==> src/rtl/mips_ctrl_pkg.sv <==
// Shared encodings for the multicycle MIPS control unit.
// State codes, opcode constants, ALU operation and datapath mux selects.
// Also holds the decoded instruction class used inside the controller.
package mips_ctrl_pkg;

   // FSM state codes (also exported on the debug state port)
   localparam logic [3:0] ST_FETCH   = 4'd0;
   localparam logic [3:0] ST_DECODE  = 4'd1;
   localparam logic [3:0] ST_MEMADDR = 4'd2;
   localparam logic [3:0] ST_MEM_RD  = 4'd3;
   localparam logic [3:0] ST_MEM_WR  = 4'd4;
   localparam logic [3:0] ST_WB_MEM  = 4'd5;
   localparam logic [3:0] ST_EXEC_R  = 4'd6;
   localparam logic [3:0] ST_EXEC_I  = 4'd7;
   localparam logic [3:0] ST_WB_ALU  = 4'd8;
   localparam logic [3:0] ST_BRANCH  = 4'd9;
   localparam logic [3:0] ST_JUMP    = 4'd10;
   localparam logic [3:0] ST_FAULT   = 4'd15;

   // Opcode field values
   localparam logic [5:0] OP_R    = 6'b000000;
   localparam logic [5:0] OP_ADDI = 6'b001000;
   localparam logic [5:0] OP_LW   = 6'b100011;
   localparam logic [5:0] OP_SW   = 6'b101011;
   localparam logic [5:0] OP_BEQ  = 6'b000100;
   localparam logic [5:0] OP_BNE  = 6'b000101;
   localparam logic [5:0] OP_J    = 6'b000010;

   // ALU operation
   localparam logic [1:0] ALU_ADD   = 2'd0;
   localparam logic [1:0] ALU_SUB   = 2'd1;
   localparam logic [1:0] ALU_FUNCT = 2'd2;

   // ALU source B select
   localparam logic [1:0] SRCB_RT      = 2'd0;
   localparam logic [1:0] SRCB_FOUR    = 2'd1;
   localparam logic [1:0] SRCB_IMM     = 2'd2;
   localparam logic [1:0] SRCB_IMM_SH2 = 2'd3;

   // PC source select
   localparam logic [1:0] PCSRC_ALU    = 2'd0;
   localparam logic [1:0] PCSRC_ALUOUT = 2'd1;
   localparam logic [1:0] PCSRC_JUMP   = 2'd2;

   // Instruction class captured in DECODE
   typedef enum logic [2:0] {
      OT_NONE, OT_R, OT_ADDI, OT_LW, OT_SW, OT_BEQ, OT_BNE, OT_J
   } op_type_t;

endpackage

==> src/rtl/mem_wait_timer.sv <==
// Counts cycles spent waiting on memory and flags the last permitted wait.
// Latency: expired is combinational from the registered count.
// Backpressure: none; clear has priority over tick, count saturates at the limit.
module mem_wait_timer #(
   parameter int MEM_TIMEOUT = 15
) (
   input  logic clk,
   input  logic nrst,
   input  logic clear,
   input  logic tick,
   output logic expired
);

   logic [7:0] count_q;

   // Wait-cycle counter: cleared on state entry, advanced on each stalled cycle
   always_ff @(posedge clk or negedge nrst) begin
      if (!nrst)
         count_q <= '0;
      else if (clear)
         count_q <= '0;
      else if (tick && !expired)
         count_q <= count_q + 8'd1;
   end

   // A stall in this cycle would be the MEM_TIMEOUT-th one
   assign expired = (count_q == 8'(MEM_TIMEOUT - 1));

endmodule

==> src/rtl/multicycle_control.sv <==
// Multicycle MIPS control FSM: sequences fetch/decode/execute/memory/writeback.
// Latency: R/ADDI/SW 4 cycles, LW 5, BEQ/BNE/J 3, plus memory stall cycles.
// Backpressure: stalls in memory states on mem_ready=0; stall timeout -> sticky FAULT.
module multicycle_control
   import mips_ctrl_pkg::*;
#(
   parameter int OPCODE_W    = 6,
   parameter int ALUOP_W     = 2,
   parameter int MEM_TIMEOUT = 15,
   parameter int HAS_BNE     = 1
) (
   input  logic                clk,
   input  logic                nrst,
   input  logic [OPCODE_W-1:0] opcode,
   input  logic                zero,
   input  logic                mem_ready,
   output logic                mem_req,
   output logic                mem_we,
   output logic                ir_write,
   output logic                pc_write,
   output logic                reg_write,
   output logic                mux_write_rt_rd,
   output logic                mux_reg_src_alu_mem,
   output logic                mux_alu_src_a,
   output logic [1:0]          mux_alu_src_b,
   output logic [1:0]          mux_pc_src,
   output logic [ALUOP_W-1:0]  alu_op,
   output logic                instr_done,
   output logic                fault,
   output logic [3:0]          state
);

   logic [3:0] state_q, state_nxt;
   op_type_t   op_dec, op_type_q;
   logic       in_wait, expired;
   logic       mem_req_c, mem_we_c, ir_write_c, pc_write_c, reg_write_c, done_c;
   logic [1:0] alu_op_c;

   // Opcode classification; BNE is only legal when the build enables it
   always_comb begin
      op_dec = OT_NONE;
      if      (opcode == OPCODE_W'(OP_R))    op_dec = OT_R;
      else if (opcode == OPCODE_W'(OP_ADDI)) op_dec = OT_ADDI;
      else if (opcode == OPCODE_W'(OP_LW))   op_dec = OT_LW;
      else if (opcode == OPCODE_W'(OP_SW))   op_dec = OT_SW;
      else if (opcode == OPCODE_W'(OP_BEQ))  op_dec = OT_BEQ;
      else if (opcode == OPCODE_W'(OP_BNE) && HAS_BNE != 0) op_dec = OT_BNE;
      else if (opcode == OPCODE_W'(OP_J))    op_dec = OT_J;
   end

   assign in_wait = (state_q == ST_FETCH) || (state_q == ST_MEM_RD) || (state_q == ST_MEM_WR);

   mem_wait_timer #(.MEM_TIMEOUT(MEM_TIMEOUT)) u_timer (
      .clk     (clk),
      .nrst    (nrst),
      .clear   (state_nxt != state_q),
      .tick    (in_wait && !mem_ready),
      .expired (expired)
   );

   // Next-state selection; a ready memory always beats the timeout
   always_comb begin
      state_nxt = state_q;
      case (state_q)
         ST_FETCH:   if (mem_ready) state_nxt = ST_DECODE;
                     else if (expired) state_nxt = ST_FAULT;
         ST_DECODE:  case (op_dec)
                        OT_R:          state_nxt = ST_EXEC_R;
                        OT_ADDI:       state_nxt = ST_EXEC_I;
                        OT_LW, OT_SW:  state_nxt = ST_MEMADDR;
                        OT_BEQ, OT_BNE: state_nxt = ST_BRANCH;
                        OT_J:          state_nxt = ST_JUMP;
                        default:       state_nxt = ST_FAULT;
                     endcase
         ST_MEMADDR: state_nxt = (op_type_q == OT_SW) ? ST_MEM_WR : ST_MEM_RD;
         ST_MEM_RD:  if (mem_ready) state_nxt = ST_WB_MEM;
                     else if (expired) state_nxt = ST_FAULT;
         ST_MEM_WR:  if (mem_ready) state_nxt = ST_FETCH;
                     else if (expired) state_nxt = ST_FAULT;
         ST_EXEC_R, ST_EXEC_I: state_nxt = ST_WB_ALU;
         ST_WB_MEM, ST_WB_ALU, ST_BRANCH, ST_JUMP: state_nxt = ST_FETCH;
         default:    state_nxt = ST_FAULT;
      endcase
   end

   // State register and instruction class latched while in DECODE
   always_ff @(posedge clk or negedge nrst) begin
      if (!nrst) begin
         state_q   <= ST_FETCH;
         op_type_q <= OT_NONE;
      end else begin
         state_q <= state_nxt;
         if (state_q == ST_DECODE)
            op_type_q <= op_dec;
      end
   end

   // Per-state datapath controls and raw enables
   always_comb begin
      mem_req_c           = 1'b0;
      mem_we_c            = 1'b0;
      ir_write_c          = 1'b0;
      pc_write_c          = 1'b0;
      reg_write_c         = 1'b0;
      done_c              = 1'b0;
      mux_write_rt_rd     = 1'b1;
      mux_reg_src_alu_mem = 1'b1;
      mux_alu_src_a       = 1'b0;
      mux_alu_src_b       = SRCB_FOUR;
      mux_pc_src          = PCSRC_ALU;
      alu_op_c            = ALU_ADD;
      case (state_q)
         ST_FETCH: begin
            mem_req_c  = 1'b1;
            ir_write_c = mem_ready;
            pc_write_c = mem_ready;
         end
         ST_DECODE:  mux_alu_src_b = SRCB_IMM_SH2;
         ST_EXEC_R: begin
            mux_alu_src_a = 1'b1;
            mux_alu_src_b = SRCB_RT;
            alu_op_c      = ALU_FUNCT;
         end
         ST_EXEC_I, ST_MEMADDR: begin
            mux_alu_src_a = 1'b1;
            mux_alu_src_b = SRCB_IMM;
         end
         ST_MEM_RD:  mem_req_c = 1'b1;
         ST_MEM_WR: begin
            mem_req_c = 1'b1;
            mem_we_c  = 1'b1;
            done_c    = mem_ready;
         end
         ST_WB_MEM: begin
            reg_write_c         = 1'b1;
            mux_write_rt_rd     = 1'b0;
            mux_reg_src_alu_mem = 1'b0;
            done_c              = 1'b1;
         end
         ST_WB_ALU: begin
            reg_write_c     = 1'b1;
            mux_write_rt_rd = (op_type_q == OT_R);
            done_c          = 1'b1;
         end
         ST_BRANCH: begin
            mux_alu_src_a = 1'b1;
            mux_alu_src_b = SRCB_RT;
            alu_op_c      = ALU_SUB;
            mux_pc_src    = PCSRC_ALUOUT;
            pc_write_c    = (op_type_q == OT_BNE) ? !zero : zero;
            done_c        = 1'b1;
         end
         ST_JUMP: begin
            mux_pc_src = PCSRC_JUMP;
            pc_write_c = 1'b1;
            done_c     = 1'b1;
         end
         default: ;
      endcase
   end

   // Enables are forced low for the whole time reset is held
   assign mem_req    = mem_req_c   & nrst;
   assign mem_we     = mem_we_c    & nrst;
   assign ir_write   = ir_write_c  & nrst;
   assign pc_write   = pc_write_c  & nrst;
   assign reg_write  = reg_write_c & nrst;
   assign instr_done = done_c      & nrst;
   assign alu_op     = ALUOP_W'(alu_op_c);
   assign fault      = (state_q == ST_FAULT);
   assign state      = state_q;

endmodule

==> config.mk <==
export PLATFORM = asap7
export DESIGN_NAME = multicycle_control
export DESIGN_NICKNAME = d
export VERILOG_FILES = /design/src/rtl/mips_ctrl_pkg.sv /design/src/rtl/mem_wait_timer.sv /design/src/rtl/multicycle_control.sv
export SDC_FILE = /design/constraint.sdc
export NUM_CORES = 1
export LEC_CHECK = 0
export BUFFER_PORTS_ARGS = -buffer_cell BUFx4_ASAP7_75t_R
export CAP_MARGIN = 20
export CORE_UTILIZATION = 52
export CORNER = BC
export CTS_CLUSTER_DIAMETER = 40
export DETAILED_ROUTE_END_ITERATION = 16
export PLACE_DENSITY_LB_ADDON = 0.15
export RECOVER_POWER = 50
export REMOVE_ABC_BUFFERS = 1
export SKIP_LAST_GASP = 1
export SLEW_MARGIN = 20
export SYNTH_ARGS = -nofsm -noshare
export SYNTH_HDL_FRONTEND = slang
export SYNTH_SLANG_ARGS = --single-unit
==> constraint.sdc <==
# times in ps, capacitances in fF
create_clock -name clk -period 215 [get_ports clk]
set_input_delay 10.75 -clock clk [delete_from_list [all_inputs] [get_ports clk]]
set_output_delay 10.75 -clock clk [all_outputs]
set_load 5 [all_outputs]
# After elaboration in Yosys (flattened, before gate mapping)
# Index checks and enable logic that the tools add are counted.
# classes
n_addsub,1
eq_ne,29
bitwise,6
n_mux,29
reduce_logical,19
# op_table
op,count
4-bit one-hot mux with 7 select lines,1
3-bit two-way mux,8
4-bit one-hot mux with 5 select lines,1
3-bit equality test (second input constant),6
4-bit by 3-bit equality test with 1-bit output (second input constant),4
4-bit equality test (second input constant),4
4-bit two-way mux,4
8-bit two-way mux,2
6-bit by 3-bit equality test with 1-bit output (second input constant),2
6-bit equality test (second input constant),2
2-bit OR reduction,6
8-bit by 1-bit adder with 8-bit output (second input constant),1
4-bit by 2-bit equality test with 1-bit output (second input constant),2
8-bit by 4-bit equality test with 1-bit output (second input constant),1
2-bit one-hot mux with 2 select lines,2
4-bit OR reduction,2
1-bit two-way mux,7
1-bit AND,6
3-bit by 1-bit equality test with 1-bit output (second input constant),2
3-bit by 2-bit equality test with 1-bit output (second input constant),2
6-bit by 2-bit equality test with 1-bit output (second input constant),1
6-bit by 4-bit equality test with 1-bit output (second input constant),1
6-bit zero test,1
2-bit one-hot mux with 3 select lines,1
other kinds (10),15
# word_totals
word_cells,87
register_bits,15
inputBits,10
output_inout_bits,20

# Longest topological paths before layout
# Gate-level depths: netlist of the first run.
# logic_depth
word_depth,14
ltp_mapped,8

# By module
# Synthesis of the first run repeated with hierarchy kept, for this count alone.
# hier_totals
cells_unflattened,166
area_unflattened_um2,20.266
# modules_own_cells
module,area_per_inst_um2,n_inst,cells_per_inst,seq_area_each_um2
multicycle_control,14.070,1,126,2.654
mem_wait_timer,6.196,1,40,3.033

# Least setup slack after synthesis of the first run
# Ideal clock, no wire load.
# synth_timing
path_type,register to register
from,"register state_q[0], in the netlist state[0]"
to,register u_timer.count_q[0]
setup_ps,14.9
stages_incl_launch_ff,7
arrival_time_ps,210.3
required_time_ps,200.1
slack_ps,-10.2
path_buffers,1
synth_period_minus_slack_ps,225.2
cell_sequence,DFFASRHQNx1 -> BUFx4 -> OR5x1 -> OA211x2 -> NAND2x2 -> AND4x2 -> AND4x2
# synth_between
elab_chain_cells,6
word_cells_on_any_way,25
cone_classes,eq/ne: 11; mux: 6; reduce/logical: 8
# synth_lines
element,line,source
from (decl),multicycle_control.sv:33,"logic [3:0] state_q, state_nxt;"
from (signal assigned),multicycle_control.sv:92,state_q <= state_nxt;
"parallel branches: the longest is 6 deep, another holds 8-bit two-way mux",n/a,
to (signal assigned),mem_wait_timer.sv:23,count_q <= count_q + 8'd1;
to (decl),mem_wait_timer.sv:14,logic [7:0] count_q;
# Several ways; the timed one is not identified.
# A chain may end at the register's enable or synchronous reset.

# Worst setup path after layout of the first run
# layout_timing
from,"register state_q[0], in the netlist state[0]"
to,output port instr_done
# layout_between
elab_chain_cells,4
word_cells_on_any_way,8
cone_classes,eq/ne: 5; mux: 1; bitwise: 1; reduce/logical: 1
# layout_lines
element,line,source
4-bit equality test or 4-bit by 3-bit equality test with 1-bit output (tied branches),multicycle_control.sv:112,case (state_q)
4-bit OR reduction (no source line),n/a,
1-bit one-hot mux with 2 select lines *,multicycle_control.sv:112,
1-bit AND *,multicycle_control.sv:168,assign instr_done = done_c & nrst;
to (decl),multicycle_control.sv:28,"output logic instr_done,"
# Every way passes the cells marked *; elsewhere a longest branch is shown, timed or not.

==> results of run 1 <==
-- critical path, delay by kind of cell (launching register included) --
family,cells,cell delay (ps)
flops,1,49
simple gates,2,43
buf+inv,4,52
compound gates,2,45
-- cell families after synthesis --
family | synth area share
xor+xnor | 0.0701
simple gates | 0.381
buf+inv | 0.0966
flops | 0.246
other cells | 0.00189
compound gates | 0.204
-- how the worst max path moves through the flow --
stage | end | startpoint | depth (start not counted)
after global placement | u_timer.count_q[0] | state[3] | 7
after CTS | pc_write | state[0] | 8
after global routing | instr_done | state[1] | 9
after detailed placement | u_timer.count_q[1] | state[3] | 7
final | instr_done | state[0] | 8
after floorplan | u_timer.count_q[0] | state[2] | 6
-- sequential cells by signal, summed over array words and instances, names as in the netlist --
name	count
op_type_q	3
u_timer.count_q	8
state	4
-- layer usage --
layer | part of all wire | track usage | vias up
M3 | 0.50 | 0.196 | 144
M6 | 0 | 0 | 0
M5 | 0.026 | 0.0260 | 0
M2 | 0.35 | 0.214 | 1111
M4 | 0.13 | 0.0281 | 18
M7 | 0 | 0 | -
M1 | - | - | 813
-- layout make-up --
cell class | instances | share of cell area
Clock inverter | 1 | 0.00260
Tie cell | 15 | 0.0195
Sequential cell | 15 | 0.169
Inverter | 22 | 0.0333
Clock buffer | 3 | 0.00650
Timing Repair Buffer | 83 | 0.262
Tap cell | 48 | 0.0416
Multi-Input combinational cell | 135 | 0.466
-- report_power, final --
group          switching, mW  internal (mW)
Combinational         0.0149        0.00980
Sequential                 0         0.0648
Clock                 0.0409         0.0220
-- timing repair --
action	in CTS	in global routing
pin swaps	16	18
setup endpoints to repair	13	17
hold endpoints to repair	15	0
hold buffers	1	0
setup buffers	10	7
resized for setup	11	31
-- cells in the final DEF, fill, tap and decap left out, types with 4 or more instances in the layout --
cell type,netlist,routed
OAI21x1,4,4
AND4x2,7,7
XNOR2x2,8,8
TIEHIx1,1,15
OA21x2,9,9
DFFASRHQNx1,15,15
BUFx2,3,4
NOR2x1,5,5
AO21x1,8,8
AOI21x1,5,5
BUFx4f,0,4
AND3x1,14,10
OR3x1,8,8
AND2x2,13,11
BUFx3,1,38
BUFx4,1,20
OR4x1,4,4
BUFx6f,5,20
NAND2x1,12,11
INVx1,18,17
==> flow_summary.ini, run 1 <==
[die]
fp-row-count = 24
die_area_sq_um = 75.1
start_util = 0.541
core_sq_um = 42.7
die_h_um = 8.66
die_w_um = 8.66
ios = 30

[synthesis]
synthTopCellsByArea = DFFASRHQNx1, XNOR2x2, AND3x1
synth-seq-cells = 15
synthArstFlopShare = 1.00
synth_top_area_frac = 0.246
ys.flop_type = DFFASRHQNx1
ys_seq_area_frac = 0.246
synth_common_cells = INVx1, DFFASRHQNx1, AND3x1
avgSynthCellArea_sq_um = 0.126
yosysTopAreaCell = DFFASRHQNx1
synth_cells = 183
yosysUniqueCellTypes = 45
post-synth-top-count-cell = INVx1
yosys_warnings = 1
syn_area_sq_um = 23.1

[placement]
place_area_sq_um = 30.5
placedCellCount = 301
hpwl_um = 426
port_buffers = 29
pre_cts_ws_ps = -6.22
place.gp.congestion = 0.538

[cts]
cts.reportedPaths.clkPinSlew_ps = 23
cts_sinks = 15
cts_made_buffers = 3
clock_latency_ps = 34
htree_num_levels = 1
tritoncts = done
clk_path_buf_depth = 2
cts-root-buf = BUFx2

[timing]
max_freq_ghz = 4.21
hold_slack_ps = 2.09
hold_viol = 0
setup_tns_ps = -191
worst_pin_slew_ps = 49.1
clock_skew_ps = 2.59
fin_crit_ps = 237
relSlewSlack = 0.847
rsz0062_at_grt = yes
slew_violations = 0
finalSetupViolCount = 13
min_period_over_period = 1.10
finalWorstSetupSlack_ps = -22.3

[pwr]
p_leak_nw = 28.1
finalPower_mw = 0.152
cellPowerDensity_nw_per_um2 = 4530
worst_ir_drop_vdd_mv = 1.52

[setup_path]
rr_endpoint = u_timer.count_q[4]
cp_common_cell = BUFx6f
cp-end-kind = output port
cp.required_ps = 204
r2r_slack_ps = -21
worst_setup_path_start_kind = register
ff2ff_path_depth = 9
cp.arrival_ps = 227
critPathKind = reg2out
critPathSlowestCell = DFFASRHQNx1
critPathMaxFanout = 7
reg2reg_from = state[2]
worstPathCellList = BUFx6f > OR3x4 > OA211x2 > NAND2x2 > BUFx3 > INVx2 > OA21x2 > BUFx6f
cpPeakStageDelay_ps = 49

[layout]
layout.cells.non_filler = 322
n_antenna_cell = 0
utilization = 0.789
fillers = 190
nNetsFinal = 285
drive_gt1_frac = 0.573
fin_area_sq_um = 33.7
seqCellArea_sq_um = 5.69
area_growth_pct = 45.8
multiInputGateArea_sq_um = 15.7

[route]
firstDrtPassIters = 3
drt_iter0_drc = 35
post_drt_via_cell_ratio = 6.48
vias = 2086
wl_m3_um = 289
wl_per_cell_um = 1.80
drc_errors = 0
dr_wl_m4_um = 74
routed_wl_um = 581
wl_m2_um = 202
antenna_left = 0

[grt]
first_global_vias = 2017
grt_max_degree = 16
grt-ovfl-total = 0
grt_pass1_wl_um = 935
grt.total_usage = 0.0959

[outcome]
violations = negative setup slack
run_status = finished with violations

[min_path]
hold_path.class = in2async

[job]
maxCapViolations = 0
Power figures use the tool's default switching activity.
==> run 2, diff against run 1 <==
PLACE_DENSITY_LB_ADDON = 0.05   (was 0.15)
==> run 2 against run 1 <==
  * The run still ends with negative setup slack unresolved
  * First-iteration DRC count increased by 31%
  * Sequential power barely moved
  * Global-route usage shrank 0.61 points
  * Largest power group is now clock
  * Highest routed layer unchanged
==> flow_summary.ini, run 2 (synthesis results as in run 1) <==
[route]
post_drt_via_cell_ratio = 6.62
firstDrtPassIters = 3
vias = 2080
routed_wl_um = 551
drt_iter0_drc = 46
drc_errors = 0
wl_per_cell_um = 1.75
antenna_left = 0

[die]
start_util = 0.541
die_w_um = 8.66
ios = 30
die_h_um = 8.66
core_sq_um = 42.7
die_area_sq_um = 75.1
fp-row-count = 24

[timing]
setup_tns_ps = -134
relSlewSlack = 0.829
slew_violations = 0
finalSetupViolCount = 13
rsz0062_at_grt = yes
max_freq_ghz = 4.29
worst_pin_slew_ps = 54.6
min_period_over_period = 1.08
clock_skew_ps = 2.87
finalWorstSetupSlack_ps = -18.0
hold_slack_ps = 5.98
hold_viol = 0
fin_crit_ps = 233

[setup_path]
reg2reg_from = state[2]
cp-end-kind = output port
crit_end = instr_done
cp.arrival_ps = 222
critPathSlowestCell = DFFASRHQNx1
worst_setup_path_start_kind = register
cp.required_ps = 204
ff2ff_path_depth = 8
startpoint = state[2]
cpPeakStageDelay_ps = 45
rr_endpoint = u_timer.count_q[0]
critPathMaxFanout = 3
critPathKind = reg2out
cp_common_cell = BUFx6f
r2r_slack_ps = -13
worstPathCellList = BUFx6f > INVx6 > OR5x1 > OA211x2 > NAND2x2 > BUFx3 > INVx2 > OA21x2 > BUFx6f

[min_path]
hold_path.class = in2reg
hold_depth = 3

[layout]
n_antenna_cell = 0
utilization = 0.763
nNetsFinal = 277
regMostFlops = u_timer.count_q
drive_gt1_frac = 0.556
area_growth_pct = 41.1
final_common_cell = BUFx3
largest_reg_flops = 8
final_cell_mix = BUFx3, BUFx4, INVx1, DFFASRHQNx1, TIEHIx1

[pwr]
cellPowerDensity_nw_per_um2 = 5470
p_leak_nw = 26.2
finalPower_mw = 0.178
worst_ir_drop_vdd_mv = 1.99

[grt]
grt_pass1_wl_um = 879
grt_max_degree = 16
grt-ovfl-total = 0
first_global_vias = 1931
grt.total_usage = 0.0899

[cts]
cts.reportedPaths.clkPinSlew_ps = 23
cts-root-buf = BUFx2
htree_num_levels = 1
cts_sinks = 15
clock_latency_ps = 33
cts_made_buffers = 3
tritoncts = done
clk_path_buf_depth = 2

[placement]
pre_cts_ws_ps = -6.61
port_buffers = 29
place.gp.congestion = 0.524
hpwl_um = 412

[job]
maxCapViolations = 0

[outcome]
violations = negative setup slack
run_status = finished with violations
## run 2: cell types whose count changed in the layout (fill, tap and decap cells not counted), sizes merged
cell / previous run / this run
INV: 23 / 22
BUF: 86 / 79
## run 2: per-layer routing
metal	up-vias	global-route usage	wire length (um)
M1	797	-	-
M2	1131	0.207	198
M3	133	0.183	280
M4	19	0.0194	57
M5	0	0.0249	14
M6	0	0	0
M7	-	0	0
## run 2: metrics by stage
stage / cells / cell area (sq um)
3_5_place_dp: 293 / 29.8
3_3_place_gp: 293 / 29.8
6_report: 314 / 32.6
4_1_cts: 310 / 31.9
2_1_floorplan: 187 / 22.6
5_1_grt: 314 / 32.6
## run 2: worst min path at each step
stage,from,endpoint,slack (ps)
6_report,mem_ready,state[3],6
5_1_grt,mem_ready,state[3],5
4_1_cts,mem_ready,state[3],5
3_5_place_dp,nrst,op_type_q[2],20
3_3_place_gp,nrst,op_type_q[2],20
2_1_floorplan,nrst,op_type_q[0],-6
## run 2: critical path: cells and delay by family (launching register included)
family                 cells  cell delay, ps
buffers and inverters      5              52
AOI/OAI and AO/OA          2              49
DFF                        1              45
and+or+nand+nor            2              39
## run 2: layout make-up
cell class / instances / area, sq um
Fill cell: 216 / 10.1
Tie cell: 15 / 0.656
Multi-Input combinational cell: 135 / 15.6
Clock buffer: 4 / 0.452
Sequential cell: 15 / 5.69
Timing Repair Buffer: 75 / 7.64
Tap cell: 48 / 1.40
Inverter: 22 / 1.14
## run 2: power by group
part | leakage (nW) | total (mW) | internal, mW | switching (mW)
clock | 0.359 | 0.0887 | 0.0502 | 0.0384
combinational | 24.3 | 0.0249 | 0.0101 | 0.0148
sequential | 1.61 | 0.0648 | 0.0648 | 0
total | 26.2 | 0.178 | 0.125 | 0.0532
## run 2: timing repair
| action | CTS | global route |
|---|---|---|
| hold buffers | 2 | 0 |
| resized for setup | 15 | 6 |
| pin swaps | 14 | 9 |
| setup endpoints to repair | 9 | 16 |
| endpoints found under the hold margin | 15 | 0 |
| setup buffers | 11 | 4 |
==> run 3, diff against run 2 <==
ABC_AREA = 1   (was not set)
==> run 3 against run 2 <==
  * The flow still finishes with violations (negative setup slack)
  * Sequential power grew 120%
  * Via count shrank 1.7%
  * Combinational power grew to 49 times the previous value
  * Register-to-register slack is essentially flat
  * Synthesized cell count grew 21%
  * First-iteration DRC count shrank 30%
  * Critical path type is now reg2reg
  * Largest power group is now combinational cells
==> flow_summary.ini, run 3 <==
[timing]
finalSetupViolCount = 10
max_freq_ghz = 4.39
hold_slack_ps = 12.4
finalWorstSetupSlack_ps = -12.9
worst_pin_slew_ps = 51.8
rsz0062_at_grt = yes
slew_violations = 0
relSlewSlack = 0.838
clock_skew_ps = 3.17
hold_viol = 0
min_period_over_period = 1.06
fin_crit_ps = 228

[min_path]
hold_path.class = in2reg
hp-start = mem_ready

[layout]
regMostFlops = u_timer.count_q
largest_reg_flops = 8
area_growth_pct = 38.1
seqCellArea_sq_um = 5.69
drive_gt1_frac = 0.383
fillers = 266
final_cell_mix = NAND2x1, BUFx3, INVx1, NOR2x1, BUFx4
utilization = 0.759
multiInputGateArea_sq_um = 18.3
nNetsFinal = 322
final_common_cell = NAND2x1
n_antenna_cell = 0

[die]
fp-row-count = 25
start_util = 0.550
die_h_um = 9.08
core_sq_um = 47.4
die_area_sq_um = 82.4
die_w_um = 9.08
ios = 30

[route]
antenna_left = 0
vias = 2044
drc_errors = 0
drt_iter0_drc = 32
wl_per_cell_um = 1.42
post_drt_via_cell_ratio = 5.66
firstDrtPassIters = 4
routed_wl_um = 511

[cts]
clock_latency_ps = 33
htree_num_levels = 1
cts.reportedPaths.clkPinSlew_ps = 22
clk_path_buf_depth = 2
tritoncts = done
cts_made_buffers = 3
cts_sinks = 15
cts-root-buf = BUFx2

[setup_path]
critPathKind = reg2reg
worstPathCellList = BUFx6f > BUFx6f > NOR2x2 > OAI21x1 > BUFx3 > NAND2x1 > NOR2x1 > NAND2x1 > OAI21x1 > NAND2x1 > NAND2x2 > BUFx6f > NOR3x1
critPathSlowestCell = DFFASRHQNx1
reg2reg_from = state[1]
cp-end-kind = register
cp.arrival_ps = 250
cpPeakStageDelay_ps = 45
critPathMaxFanout = 5
worst_setup_path_start_kind = register
startpoint = state[1]
cp.required_ps = 237

[pwr]
worst_ir_drop_vdd_mv = 7.61
clkPwrFrac = 0.059
seq_power_share = 0.097
p_sw_mw = 0.727
p_int_mw = 0.726
finalPower_mw = 1.45
swShare = 0.500
p_leak_nw = 22.7
pwr-share-comb = 0.844
cellPowerDensity_nw_per_um2 = 40400

[synthesis]
yosysTopAreaCell = DFFASRHQNx1
avgSynthCellArea_sq_um = 0.117
synth_common_cells = NAND2x1, INVx1, NOR2x1
yosysUniqueCellTypes = 30
synthTopCellsByArea = DFFASRHQNx1, NAND2x1, NOR2x1
synth-seq-cells = 15
post-synth-top-count-cell = NAND2x1
synth_cells = 222
ys.flop_type = DFFASRHQNx1
ys_seq_area_frac = 0.218
syn_area_sq_um = 26.0
synth_top_area_frac = 0.218
synthArstFlopShare = 1.00
yosys_warnings = 1

[job]
maxCapViolations = 0

[placement]
port_buffers = 29
pre_cts_ws_ps = -2.77
place.gp.congestion = 0.532
hpwl_um = 415

[grt]
first_global_vias = 2007
grt.total_usage = 0.0844
grt-ovfl-total = 0
grt_pass1_wl_um = 878
grt_max_degree = 16

[outcome]
violations = negative setup slack
run_status = finished with violations
run 3: cell count changes in the layout (fill, tap and decap cells not counted), moves of 8 or more:
cell / change
OAI21x1: +13
OR3x1: -8
INVx1: +13
NOR2x1: +22
NAND2x1: +29
run 3: worst paths after layout:
check	endpoint	slack, ps	depth (start not counted)
max	u_timer.count_q[6]	-13	13
min	state[3]	12	4
max reg2reg	u_timer.count_q[6]	-13	13
min reg2reg	op_type_q[1]	51	2
max in group asynchronous	op_type_q[1]	187	3
min in group asynchronous	state[0]	15	3
run 3: kinds of logic (layout without fill, tap and decap cells):
| group | count (synthesis) | count (layout) | share of synthesized area |
|---|---|---|---|
| buf+inv | 43 | 118 | 0.0941 |
| flops | 15 | 15 | 0.218 |
| simple gates | 118 | 118 | 0.477 |
| compound gates | 39 | 39 | 0.172 |
| xor+xnor | 6 | 6 | 0.0370 |
| other cells | 1 | 15 | 0.00168 |
run 3: timing repair:
action	4_1_cts	5_1_grt
gates resized for setup	8	2
hold endpoints to repair	15	0
pin swaps	14	12
endpoints found under the setup margin	12	10
hold buffers	2	0
setup buffers	17	4
run 3: power by group through the flow:
stage | registers (mW) | clock network, mW | logic (mW)
2_1_floorplan | 0.184 | 0 | 0.704
3_3_place_gp | 0.150 | 0 | 1.01
3_5_place_dp | 0.151 | 0 | 1.02
4_1_cts | 0.142 | 0.0873 | 1.19
5_1_grt | 0.142 | 0.0897 | 1.27
6_report | 0.141 | 0.0861 | 1.23
run 3: cell type report:
class                      count  share of cell area
timing repair buffer          78               0.215
inverter                      36              0.0474
tap                           50              0.0406
tie                           15              0.0182
multi-input combinational    163               0.509
sequential                    15               0.158
clock buffer                   4              0.0126
run 3: metal layers:
layer / vias up / GRT usage / wire length, um
M7: - / 0 / 0
M4: 13 / 0.0233 / 51
M6: 0 / 0 / 0
M1: 863 / - / -
M3: 99 / 0.178 / 250
M5: 0 / 0.0179 / 10
M2: 1069 / 0.188 / 198
run 3: worst max-delay path: cells and delay by family (launching register included):
family / cells / cell delay (ps)
and+or+nand+nor: 7 / 76
buffers and inverters: 4 / 70
DFF: 1 / 45
AOI/OAI and AO/OA: 2 / 22
run 3: metrics by stage:
step                setup TNS [ps]  std cells  area (sq um)
finish                        -106        361          36.0
global route                  -182        361          36.0
CTS                          -67.2        357          35.5
detailed placement           -15.5        334          32.8
global placement             -5.47        334          32.8
floorplan                     -310        229          25.9
